--- src/rtl/codec_buffer_nd_wctrl_pkg.sv ---
`default_nettype none
// ---- codec_buffer_nD_pkg : write-sequencer state type and address-width helper ----
// ---- rev 1.0                                                                     ----
package codec_buffer_nD_pkg;

  typedef enum logic [1:0] {
    IDLE  = 2'd0,
    WRITE = 2'd1,
    DONE  = 2'd2
  } wctrl_state_t;

  function automatic int waddr_width(input int bnum_w, input int addr_w);
    return bnum_w + addr_w;
  endfunction

endpackage
`default_nettype wire

--- src/rtl/codec_buffer_nd_wctrl.sv ---
`default_nettype none
// ---- codec_buffer_nd_wctrl : write-side frame sequencer for the multi-bank codec buffer ----
// ---- rev 1.0                                                                              ----
module codec_buffer_nd_wctrl
  import codec_buffer_nD_pkg::*;
#(
  parameter int pBNUM_W = 1,
  parameter int pADDR_W = 8,
  parameter int pDAT_W  = 8
) (
  input  logic                                        iclk,
  input  logic                                        ireset,
  input  logic                                        isop,
  input  logic                                        ieop,
  input  logic                                        ival,
  input  logic [pDAT_W-1:0]                           idat,
  input  logic [pADDR_W-1:0]                          ilen,
  output logic                                        ordy,
  input  logic [pBNUM_W-1:0]                          ib_wused,
  input  logic                                        ib_wfulla,
  output logic                                        owrite,
  output logic [waddr_width(pBNUM_W, pADDR_W)-1:0]    owaddr,
  output logic [pDAT_W-1:0]                           owdat,
  output logic                                        owfull,
  output logic                                        oerr_sop,
  output logic                                        oerr_len
);

  localparam int c_AW = waddr_width(pBNUM_W, pADDR_W);

  wctrl_state_t         r_state;
  wctrl_state_t         w_state_nxt;
  logic [pBNUM_W-1:0]   r_bank;
  logic [pBNUM_W-1:0]   w_bank_nxt;
  logic [pADDR_W-1:0]   r_len;
  logic [pADDR_W-1:0]   w_len_nxt;
  logic [pADDR_W-1:0]   r_cnt;
  logic [pADDR_W-1:0]   w_cnt_nxt;

  logic                 w_accept;
  logic                 w_start;
  logic                 w_cont;
  logic                 w_len_hit;
  logic                 w_close;
  logic                 w_write;
  logic [pADDR_W-1:0]   w_word;
  logic [pBNUM_W-1:0]   w_bank_eff;
  logic [c_AW-1:0]      w_waddr;
  logic                 w_full;
  logic                 w_err_sop;
  logic                 w_err_len;

  assign ordy     = ((r_state == IDLE) && !ib_wfulla) || (r_state == WRITE);
  assign w_accept = ival && ordy;

  // A sop restarts the frame from either IDLE or WRITE; plain words only count inside a frame.
  assign w_start   = w_accept && isop;
  assign w_cont    = w_accept && !isop && (r_state == WRITE);
  assign w_len_hit = w_start ? (ilen == '0) : (r_cnt == r_len);
  assign w_close   = (w_start || w_cont) && (w_len_hit || ieop);

  // An aborted frame keeps its latched bank; only a fresh frame picks up ib_wused.
  assign w_bank_eff = (r_state == IDLE) ? ib_wused : r_bank;
  assign w_word     = w_start ? '0 : r_cnt;
  assign w_waddr    = {w_bank_eff, w_word};

  always_comb begin
    w_state_nxt = r_state;
    w_bank_nxt  = r_bank;
    w_len_nxt   = r_len;
    w_cnt_nxt   = r_cnt;
    w_write     = 1'b0;
    w_full      = 1'b0;
    w_err_sop   = 1'b0;
    w_err_len   = 1'b0;
    case (r_state)
      IDLE: begin
        if (w_start) begin
          w_state_nxt = w_close ? DONE : WRITE;
        end
      end
      WRITE: begin
        if (w_start || w_cont) begin
          w_state_nxt = w_close ? DONE : WRITE;
        end
      end
      DONE: begin
        w_state_nxt = IDLE;
      end
      default: begin
        w_state_nxt = IDLE;
      end
    endcase

    if (w_start || w_cont) begin
      w_write   = 1'b1;
      w_full    = w_close;
      w_err_len = w_close && (w_len_hit != ieop);
      w_bank_nxt = w_bank_eff;
    end
    if (w_start) begin
      w_len_nxt = ilen;
      w_cnt_nxt = pADDR_W'(1);
      w_err_sop = (r_state == WRITE);
    end else if (w_cont) begin
      w_cnt_nxt = r_cnt + pADDR_W'(1);
    end
  end

  always_ff @(posedge iclk) begin
    if (ireset) begin
      r_state <= IDLE;
    end else begin
      r_state <= w_state_nxt;
    end
  end

  always_ff @(posedge iclk) begin
    if (ireset) begin
      r_bank   <= '0;
      r_len    <= '0;
      r_cnt    <= '0;
      owrite   <= 1'b0;
      owaddr   <= '0;
      owdat    <= '0;
      owfull   <= 1'b0;
      oerr_sop <= 1'b0;
      oerr_len <= 1'b0;
    end else begin
      r_bank   <= w_bank_nxt;
      r_len    <= w_len_nxt;
      r_cnt    <= w_cnt_nxt;
      owrite   <= w_write;
      owfull   <= w_full;
      oerr_sop <= w_err_sop;
      oerr_len <= w_err_len;
      if (w_write) begin
        owaddr <= w_waddr;
        owdat  <= idat;
      end
    end
  end

endmodule
`default_nettype wire

--- config.mk ---
export PLATFORM = ihp-sg13g2
export DESIGN_NAME = codec_buffer_nd_wctrl
export DESIGN_NICKNAME = d
export VERILOG_FILES = /design/src/rtl/codec_buffer_nd_wctrl_pkg.sv /design/src/rtl/codec_buffer_nd_wctrl.sv
export SDC_FILE = /design/constraint.sdc
export NUM_CORES = 1
export LEC_CHECK = 0
export BUFFER_PORTS_ARGS = -buffer_cell sg13g2_buf_2
export CAP_MARGIN = 20
export CORE_MARGIN = 20
export CORE_UTILIZATION = 50
export CTS_CLUSTER_DIAMETER = 80
export CTS_CLUSTER_SIZE = 4
export DETAILED_ROUTE_END_ITERATION = 16
export GPL_TIMING_DRIVEN = 0
export PLACE_DENSITY = 0.74
export SLEW_MARGIN = 30
export SYNTH_ARGS = -nofsm -noshare
export SYNTH_HDL_FRONTEND = slang
export SYNTH_SLANG_ARGS = --single-unit
--- constraint.sdc ---
create_clock -name iclk -period 2.4 [get_ports iclk]
set_clock_uncertainty 0.15 [all_clocks]
set_input_delay 0.48 -clock iclk [delete_from_list [all_inputs] [get_ports iclk]]
set_output_delay 0.48 -clock iclk [all_outputs]
set_load 0.02 [all_outputs]
==> results of run 1 <==
sequential cells by signal (all words and copies together), names as in the netlist:
signal / cells
owfull: 1
oerr_len: 1
owaddr: 9
r_cnt: 8
owrite: 1
r_state: 2
oerr_sop: 1
r_len: 8
owdat: 8
stage by stage:
stage,hold WS [ns],util (%),cells,power [mW],setup slack (ns)
6_report,0.147,68.4,287,1.25,0.825
5_1_grt,0.166,68.4,287,1.30,0.728
4_1_cts,0.152,68.4,287,1.26,0.841
3_5_place_dp,0.141,66.2,277,0.987,0.603
3_3_place_gp,0.137,65.2,269,0.983,0.786
2_1_floorplan,0.133,-,225,0.954,0.989
worst max-delay path: stages:
cell and delay (ns):
buf_2 0.07, nor2b_2 0.13, and3_1 0.15, buf_8 0.08, buf_1 0.14, nand3_1 0.15, and3_1 0.18, nor4_2 0.12
how the worst min path moves through the flow:
| stage | start | end | slack, ns | depth (start not counted) |
|---|---|---|---|---|
| floorplan | owaddr[8]$_SDFFE_PP0P_ | owaddr[8]$_SDFFE_PP0P_ | 0.13 | 2 |
| global placement | owdat[3]$_SDFFE_PP0P_ | owdat[3]$_SDFFE_PP0P_ | 0.14 | 2 |
| detailed placement | owdat[3]$_SDFFE_PP0P_ | owdat[3]$_SDFFE_PP0P_ | 0.14 | 2 |
| CTS | owaddr[2]$_SDFFE_PP0P_ | owaddr[2]$_SDFFE_PP0P_ | 0.15 | 2 |
| global route | owaddr[3]$_SDFFE_PP0P_ | owaddr[3]$_SDFFE_PP0P_ | 0.17 | 2 |
| finish | owaddr[0]$_SDFFE_PP0P_ | owaddr[0]$_SDFFE_PP0P_ | 0.15 | 2 |
layout make-up:
cell class,instances,area share (%)
multi-input cells,135,30.4
clock inverters,1,0.130
inverters,3,0.391
clock buffers,9,3.13
flip-flops and latches,39,45.8
repair buffers,52,11.0
plain buffers,9,2.35
tie cells,39,6.79
cells in the final DEF (no fill, tap or decap), types with 4 or more instances in the layout:
cell type	instances
nand2_1	50
buf_2	45
dfrbpq_1	39
tiehi	39
a21oi_1	29
buf_1	13
xor2_1	13
buf_4	11
nor2_1	5
nand2b_1	4
nor2b_1	4
inv_1	4
nor4_1	4
report_power, final:
part	switching, mW	total [mW]	internal [mW]
Combinational	0.0453	0.0768	0.0314
Sequential	0.00534	0.900	0.895
Clock	0.138	0.276	0.138
metal layers:
| layer | share of wire (%) | up-vias |
|---|---|---|
| Metal4 | 1.4 | 0 |
| Metal2 | 54 | 607 |
| Metal3 | 44 | 18 |
| Metal1 | - | 809 |
| Metal5 | 0 | - |
synth_stat cells:
library cell,n,area (µm²)
a21o_1,1,12.7
a21oi_1,29,263
and2_1,2,18.1
and3_1,3,38.1
buf_1,5,36.3
buf_2,1,9.07
buf_4,2,29.0
buf_8,1,23.6
dfrbpq_1,39,1910
inv_1,3,16.3
nand2_1,50,363
nand2b_1,4,36.3
nand3_1,3,27.2
nand3b_1,2,25.4
nand4_1,3,32.7
nor2_1,5,36.3
nor2_2,3,32.7
nor2b_1,4,36.3
nor2b_2,1,12.7
nor3_1,3,27.2
nor3_2,1,16.3
nor4_1,4,43.5
nor4_2,1,21.8
o21ai_1,1,9.07
tiehi,1,7.26
xnor2_1,2,29.0
xor2_1,13,189
logic make-up after synthesis:
kind of cell / after synthesis / share of synthesized area [%]
xor+xnor: 15 / 6.59
simple gates: 89 / 23.2
other cells: 1 / 0.220
buf+inv: 12 / 3.46
flops: 39 / 57.9
compound gates: 31 / 8.63
==> metrics.cfg, run 1 <==
[status]
run_status = finished, final reports clean

[global_route]
gr-usage-metal3_pct = 9.52
grt_antenna_before_repair = 0
grt_max_degree = 9
grt_pass1_vias = 1493
metal4_usage_pct = 0
metal2_usage_pct = 15.7
grt_pass1_wl_um = 9420
grt.busiest_layer = Metal2
grt_overflow = 0
track_usage_pct = 6.11

[yosys]
synthCells = 187
syn_area_um2 = 3300
ys_seq_area_share_pct = 57.9
ys_warn_count = 1
synth_cell_types = 27
synth-seq-cells = 39
syn_area_per_cell_um2 = 17.7

[sta]
relSlewSlack_pct = 87.9
worst_pin_slew_ns = 0.304
drv_fanout = 0
rsz0062_at_grt = false
period_needed_ns = 1.58
hold_viol_final = 0
clock.fmax_mhz = 635
slew_violations = 0
finalCritPeriodShare_pct = 65.6
setup_viol = 0
timing.setup.tns_ns = 0

[cts]
h-tree-depth = 3
numCtsBuffers = 9
cts_setup_buffers = 0
clk_pin_slew_ns = 0.04
clock-sinks = 39
cts_root_buf = buf_4
clock_latency_ns = 0.22
cts_resized = 0
cts_tree = done
cts_buffer_depth = 2
hold_buffers = 0

[setup_path]
r2r_slack_ns = 0.92
worstPathArrival_ns = 1.52
cp_max_fo = 8
crit_end = oerr_len$_SDFF_PP0_
start_kind = primary input
r2r-start = r_state[0]$_SDFFE_PP0P_
worstSetupPathType = primary input to flop
r2r_cells = 7
crit_start = ival
r2r_end = r_cnt[5]$_SDFFE_PP0P_
worstPathRequired_ns = 2.34
end_kind = flop

[routing]
wl_metal4_um = 82
drc = 0
routedLengthmetal2_um = 3190
drtIter0Drc = 63
first_pass_iters = 4
vias = 1434
viasPerCell = 5.00
wl_per_cell_um = 20.4
drtAntennaViolNets = 0
routed_wl_um = 5860
wl_metal3_um = 2590

[placement]
postPlaceCellArea_um2 = 4040
portBuffers = 44
routabilityCongestion = 0.507
dp_hpwl_um = 4750

[power_and_ir_drop]
leakage_nw = 131
pwr_density_cell_nw_per_um2 = 300
ir_worst_vdd_mv = 2.16

[floorplan]
coreArea_um2 = 6100
start_util_pct = 54.2
die_area_um2 = 14700
n_tap_cell = 0
io_pins = 45
placementRows = 20
die_h_um = 121
die_w_um = 121

[hold_path]
hold_class = flop to flop

[job]
cap_violations = 0

[layout]
syn2layout_area_growth_pct = 26.3
insertedDiodeCount = 0
drive_above_1_share_pct = 22.0
seq_area_um2 = 1910
final_area_um2 = 4170
fin_nets = 311
multi_input_area_um2 = 1270
fillCellCount = 339

Power figures use the tool's default switching activity.
==> run 2, diff against run 1 <==
Clock period 2.4 ns to 1.54 ns, I/O delays scaled along.
==> metrics.cfg, run 2 (synthesis results as in run 1) <==
[status]
run_status = finished, final reports clean

[global_route]
grt_overflow = 0  ; unchanged
grt_pass1_wl_um = 9420  ; unchanged
grt_max_degree = 9  ; unchanged
grt_pass1_vias = 1493  ; unchanged
grt_antenna_before_repair = 0  ; unchanged
track_usage_pct = 6.11  ; unchanged

[layout]
final_cell_mix = nand2_1, buf_2, dfrbpq_1, tiehi, a21oi_1
largest_register_ffs = 9  ; unchanged
seq_area_um2 = 1910  ; unchanged
final_area_um2 = 4190  ; +0.43%
fillCellCount = 335  ; -1.2%
syn2layout_area_growth_pct = 26.9
final_common_cell = nand2_1
insertedDiodeCount = 0  ; unchanged
top_register = owaddr
fin_nets = 313  ; +0.64%
drive_above_1_share_pct = 22.8  ; +0.89 points
multi_input_area_um2 = 1270  ; unchanged

[power_and_ir_drop]
pwr_density_cell_nw_per_um2 = 466  ; +55%
ir_worst_vdd_mv = 3.37  ; +56%
leakage_nw = 131  ; -0.28%

[job]
cap_violations = 0  ; unchanged

[sta]
rsz0062_at_grt = false
clock.fmax_mhz = 715
hold_viol_final = 0  ; unchanged
worst_pin_slew_ns = 0.303  ; -0.00126 ns
period_needed_ns = 1.40
finalCritPeriodShare_pct = 90.8
drv_fanout = 0  ; unchanged
relSlewSlack_pct = 87.9  ; about the same
slew_violations = 0  ; unchanged
timing.final.ws_setup_ns = 0.141  ; -0.684 ns
setup_viol = 0  ; unchanged

[floorplan]
start_util_pct = 54.2  ; unchanged
die_h_um = 121  ; unchanged
die_w_um = 121  ; unchanged
n_tap_cell = 0  ; unchanged
coreArea_um2 = 6100  ; unchanged
die_area_um2 = 14700  ; unchanged
placementRows = 20  ; unchanged
io_pins = 45  ; unchanged

[cts]
clock-sinks = 39  ; unchanged
cts_tree = done
hold_buffers = 0  ; unchanged
numCtsBuffers = 9  ; unchanged
cts_buffer_depth = 2  ; unchanged
h-tree-depth = 3  ; unchanged
clk_pin_slew_ns = 0.04  ; about the same
clock_latency_ns = 0.22  ; about the same
cts_root_buf = buf_4

[placement]
routabilityCongestion = 0.507  ; unchanged
portBuffers = 44  ; unchanged
dp_hpwl_um = 4750  ; unchanged
postPlaceCellArea_um2 = 4040  ; unchanged
place_ws_ns = -0.0853  ; -0.688 ns

[routing]
wl_per_cell_um = 20.4  ; -0.17%
drtIter0Drc = 68  ; +7.9%
routed_wl_um = 5890  ; +0.53%
viasPerCell = 4.98  ; -0.28%
drtAntennaViolNets = 0  ; unchanged
first_pass_iters = 4  ; unchanged
wl_metal4_um = 143  ; +74%
vias = 1440  ; +0.42%
routedLengthmetal2_um = 3190  ; -0.13%
drc = 0  ; unchanged
wl_metal3_um = 2570  ; -1.0%

[setup_path]
start_kind = flop
worstSetupPathType = flop to flop
worstPathRequired_ns = 1.49  ; -0.85 ns
r2r_slack_ns = 0.14  ; -0.78 ns
end_kind = flop
cp_max_fo = 8  ; unchanged
worstPathArrival_ns = 1.35  ; -0.17 ns

[hold_path]
hold_class = primary input to flop

## run 2: changes by cell type in the layout (fill, tap and decap cells not counted)
cell / change
and3_1: -1
and3_2: +1
buf_2: +2
## run 2: path summary, 6_finish.rpt
kind / startpoint / end / cells after the start
setup / recovery: r_state[0]$_SDFFE_PP0P_ / r_cnt[4]$_SDFFE_PP0P_ / 8
hold / removal: idat[2] / owdat[2]$_SDFFE_PP0P_ / 3
setup reg to reg: r_state[0]$_SDFFE_PP0P_ / r_cnt[4]$_SDFFE_PP0P_ / 8
hold reg to reg: owaddr[0]$_SDFFE_PP0P_ / owaddr[0]$_SDFFE_PP0P_ / 2
## run 2: per-layer routing
layer | GRT usage, % | part of all wire, % | vias up
Metal4 | 0 | 2.4 | 0
Metal1 | - | - | 813
Metal3 | 9.52 | 44 | 22
Metal5 | 0 | 0 | -
Metal2 | 15.7 | 54 | 605
## run 2: final cells by class
| type | count | area share [%] |
|---|---|---|
| Clock inverter | 1 | 0.130 |
| Inverter | 3 | 0.390 |
| Timing Repair Buffer | 54 | 11.3 |
| Buffer | 9 | 2.34 |
| Tie cell | 39 | 6.76 |
| Sequential cell | 39 | 45.6 |
| Clock buffer | 9 | 3.12 |
| Multi-Input combinational cell | 135 | 30.3 |
## run 2: report_power, final
| group | switching, mW | internal (mW) |
|---|---|---|
| clock | 0.213 | 0.216 |
| combinational | 0.0703 | 0.0500 |
| sequential | 0.00832 | 1.39 |
## run 2: stage by stage
| step | std cells | setup TNS, ns | power [mW] | hold WS, ns | utilization [%] |
|---|---|---|---|---|---|
| 2_1_floorplan | 225 | 0 | 1.49 | 0.133 | - |
| 3_3_place_gp | 269 | 0 | 1.53 | 0.137 | 65.2 |
| 3_5_place_dp | 277 | -0.444 | 1.54 | 0.141 | 66.2 |
| 4_1_cts | 287 | 0 | 1.97 | 0.0956 | 68.4 |
| 5_1_grt | 289 | 0 | 2.02 | 0.0864 | 68.7 |
| 6_report | 289 | 0 | 1.95 | 0.104 | 68.7 |
## run 2: timing repair
action / 4_1_cts / 5_1_grt
setup buffers: 0 / 2
resized for setup: 0 / 3
endpoints found under the setup margin: 0 / 5
## run 2: worst max-delay path, stage by stage (launching register included)
cell and delay (ns):
dfrbpq_1 0.24, nand3b_1 0.12, buf_4 0.10, buf_2 0.13, nor3_2 0.18, buf_1 0.12, and3_1 0.13, xnor2_1 0.09
nor2_1 0.04
==> run 3, diff against run 2 <==
Settings changed: ABC_AREA set to 1, GPL_TIMING_DRIVEN 0 to 1.
==> metrics.cfg, run 3 <==
[sta]
clock.fmax_mhz = 779  ; +9.0%
timing.setup.tns_ns = 0  ; unchanged
rsz0062_at_grt = false
worst_pin_slew_ns = 0.212  ; -0.0907 ns
slew_violations = 0  ; unchanged
hold_viol_final = 0  ; unchanged
drv_fanout = 0  ; unchanged
timing.final.ws_setup_ns = 0.257  ; +0.116 ns
setup_viol = 0  ; unchanged
period_needed_ns = 1.28  ; -0.116 ns
relSlewSlack_pct = 91.5  ; +3.6 points
finalCritPeriodShare_pct = 83.3  ; -7.5 points

[placement]
routabilityCongestion = 0.519  ; +2.4%
dp_hpwl_um = 4880  ; +2.8%
portBuffers = 44  ; unchanged
dp_cells = 294  ; +6.1%
postPlaceCellArea_um2 = 4040  ; about the same
place_ws_ns = 0.126  ; +0.211 ns

[yosys]
yosys.area.top_type_share_pct = 56.6  ; -1.2 points
ys_warn_count = 1  ; unchanged
synth-seq-cells = 39  ; unchanged
syn_area_um2 = 3370  ; +2.2%
synthTopCellsByArea = dfrbpq_1, nand2_1, a21oi_1
ys_seq_area_share_pct = 56.6  ; -1.2 points
synth_comb_area_leader = simple AND/OR/NAND/NOR gates
ys_top_cells_by_count = dfrbpq_1, inv_1, nand2_1
synth_cell_types = 26  ; -3.7%
syn_area_per_cell_um2 = 16.1  ; -9.0%
synth_top_area_cell = dfrbpq_1
synth.most_common_cell = dfrbpq_1
synthCells = 210  ; +12%
synthMuxAreaShare_pct = 0  ; unchanged
yosys.area_share.simple_pct = 21.5  ; -1.7 points
synth_compound_area_share_pct = 9.84  ; +1.2 points
synth-main-ff-cell = dfrbpq_1
synth-xor-area-share_pct = 3.87  ; -2.7 points

[layout]
drive_above_1_share_pct = 22.4  ; -0.47 points
top_register = owaddr
insertedDiodeCount = 0  ; unchanged
final_common_cell = buf_2
fin_cells = 304  ; +5.2%
fin_nets = 328  ; +4.8%
largest_register_ffs = 9  ; unchanged
final_area_um2 = 4170  ; -0.35%
final_cell_mix = buf_2, dfrbpq_1, tiehi
syn2layout_area_growth_pct = 23.7
fillCellCount = 346  ; +3.3%

[cts]
clk_pin_slew_ns = 0.04  ; about the same
h-tree-depth = 3  ; unchanged
clock-sinks = 39  ; unchanged
cts_tree = done
cts_resized = 0  ; unchanged
hold_buffers = 0  ; unchanged
cts_setup_buffers = 0  ; unchanged
numCtsBuffers = 9  ; unchanged
clock_latency_ns = 0.22  ; about the same
cts_buffer_depth = 2  ; unchanged
cts_root_buf = buf_4

[global_route]
grt_max_degree = 9  ; unchanged
track_usage_pct = 6.02  ; -0.092 points
grt_pass1_wl_um = 9400  ; -0.22%
grt_overflow = 0  ; unchanged
grt_antenna_before_repair = 0  ; unchanged
grt_pass1_vias = 1588  ; +6.4%

[routing]
wl_per_cell_um = 19.2  ; -5.9%
drtAntennaViolNets = 0  ; unchanged
drtIter0Drc = 20  ; -71%
drc = 0  ; unchanged
viasPerCell = 4.84  ; -2.9%
vias = 1471  ; +2.2%
first_pass_iters = 4  ; unchanged
routed_wl_um = 5830  ; -1.0%

[setup_path]
path_delay_family = buffers and inverters
end_kind = flop
r2r-start = r_state[1]$_SDFFE_PP0P_
worstPathArrival_ns = 1.23  ; -0.12 ns
critPathBufInv = 3  ; unchanged
critPathMaxStageDelay_ns = 0.24  ; about the same
cp_max_fo = 8  ; unchanged
worstPathRequired_ns = 1.48  ; about the same
crit_slowest_cell = dfrbpq_1
worstPathCellList = inv_1 > nand3_1 > inv_2 > nor2_2 > buf_1 > o21ai_1 > a21oi_1
crit_start = r_state[1]$_SDFFE_PP0P_
worstSetupPathType = flop to flop
start_kind = flop

[floorplan]
die_h_um = 122  ; +0.73%
n_tap_cell = 0  ; unchanged
io_pins = 45  ; unchanged
placementRows = 21  ; +5.0%
coreArea_um2 = 6480  ; +6.3%
die_area_um2 = 14900  ; +1.5%
die_w_um = 122  ; +0.73%
start_util_pct = 52.1  ; -2.1 points

[status]
run_status = finished, final reports clean

[power_and_ir_drop]
pwr_density_cell_nw_per_um2 = 472  ; +1.2%
ir_worst_vdd_mv = 4.44  ; +32%
leakage_nw = 161  ; +23%

[hold_path]
min-delay-start = ilen[0]
hold_class = primary input to flop

[job]
cap_violations = 0  ; unchanged

==> run 3: kinds of logic after synthesis <==
kind of cell	count (synthesis)
xor gates and xnor gates	9
buffers and inverters	41
DFF	39
AOI/OAI and AO/OA	36
and+or+nand+nor	84
other	1
==> run 3: power by group <==
| part | internal, mW | switching (mW) |
|---|---|---|
| clock network | 0.216 | 0.211 |
| logic | 0.0489 | 0.0785 |
| registers | 1.40 | 0.0100 |
==> run 3: worst min-delay path: cells and delay by family <==
kind | cells | cell delay, ns
AO/OA/AOI/OAI | 1 | 0.04
buffers and inverters | 1 | 0.06
AND/OR/NAND/NOR | 1 | 0.04
==> run 3: per-layer routing <==
| metal | vias to the layer above | wire (µm) | global-route usage [%] |
|---|---|---|---|
| Metal5 | - | 0 | 0 |
| Metal4 | 0 | 68 | 0 |
| Metal2 | 603 | 3220 | 15.1 |
| Metal1 | 848 | - | - |
| Metal3 | 20 | 2550 | 9.63 |
==> run 3: worst paths after layout <==
kind,depth (start not counted),slack [ns],to
worst max-delay path,7,0.26,owdat[3]$_SDFFE_PP0P_
worst min-delay path,3,0.10,r_len[0]$_SDFFE_PP0P_
worst max register to register,7,0.26,owdat[3]$_SDFFE_PP0P_
worst min register to register,2,0.14,owdat[6]$_SDFFE_PP0P_
==> run 3: cell type report <==
cell class	instances	area, µm²	area share, %
tie	39	283	6.78
clock buffer	9	131	3.13
sequential	39	1910	45.8
timing repair buffer	53	466	11.2
clock inverter	1	5.44	0.130
inverter	34	191	4.56
multi-input combinational	129	1190	28.5
==> run 3: stage by stage <==
| step | hold WS, ns | util [%] | power [mW] |
|---|---|---|---|
| after floorplan | 0.117 | - | 1.51 |
| after global placement | 0.124 | 62.4 | 1.55 |
| after detailed placement | 0.130 | 62.4 | 1.56 |
| after CTS | 0.0905 | 64.5 | 1.98 |
| after global routing | 0.0837 | 64.5 | 2.05 |
| final | 0.104 | 64.5 | 1.97 |
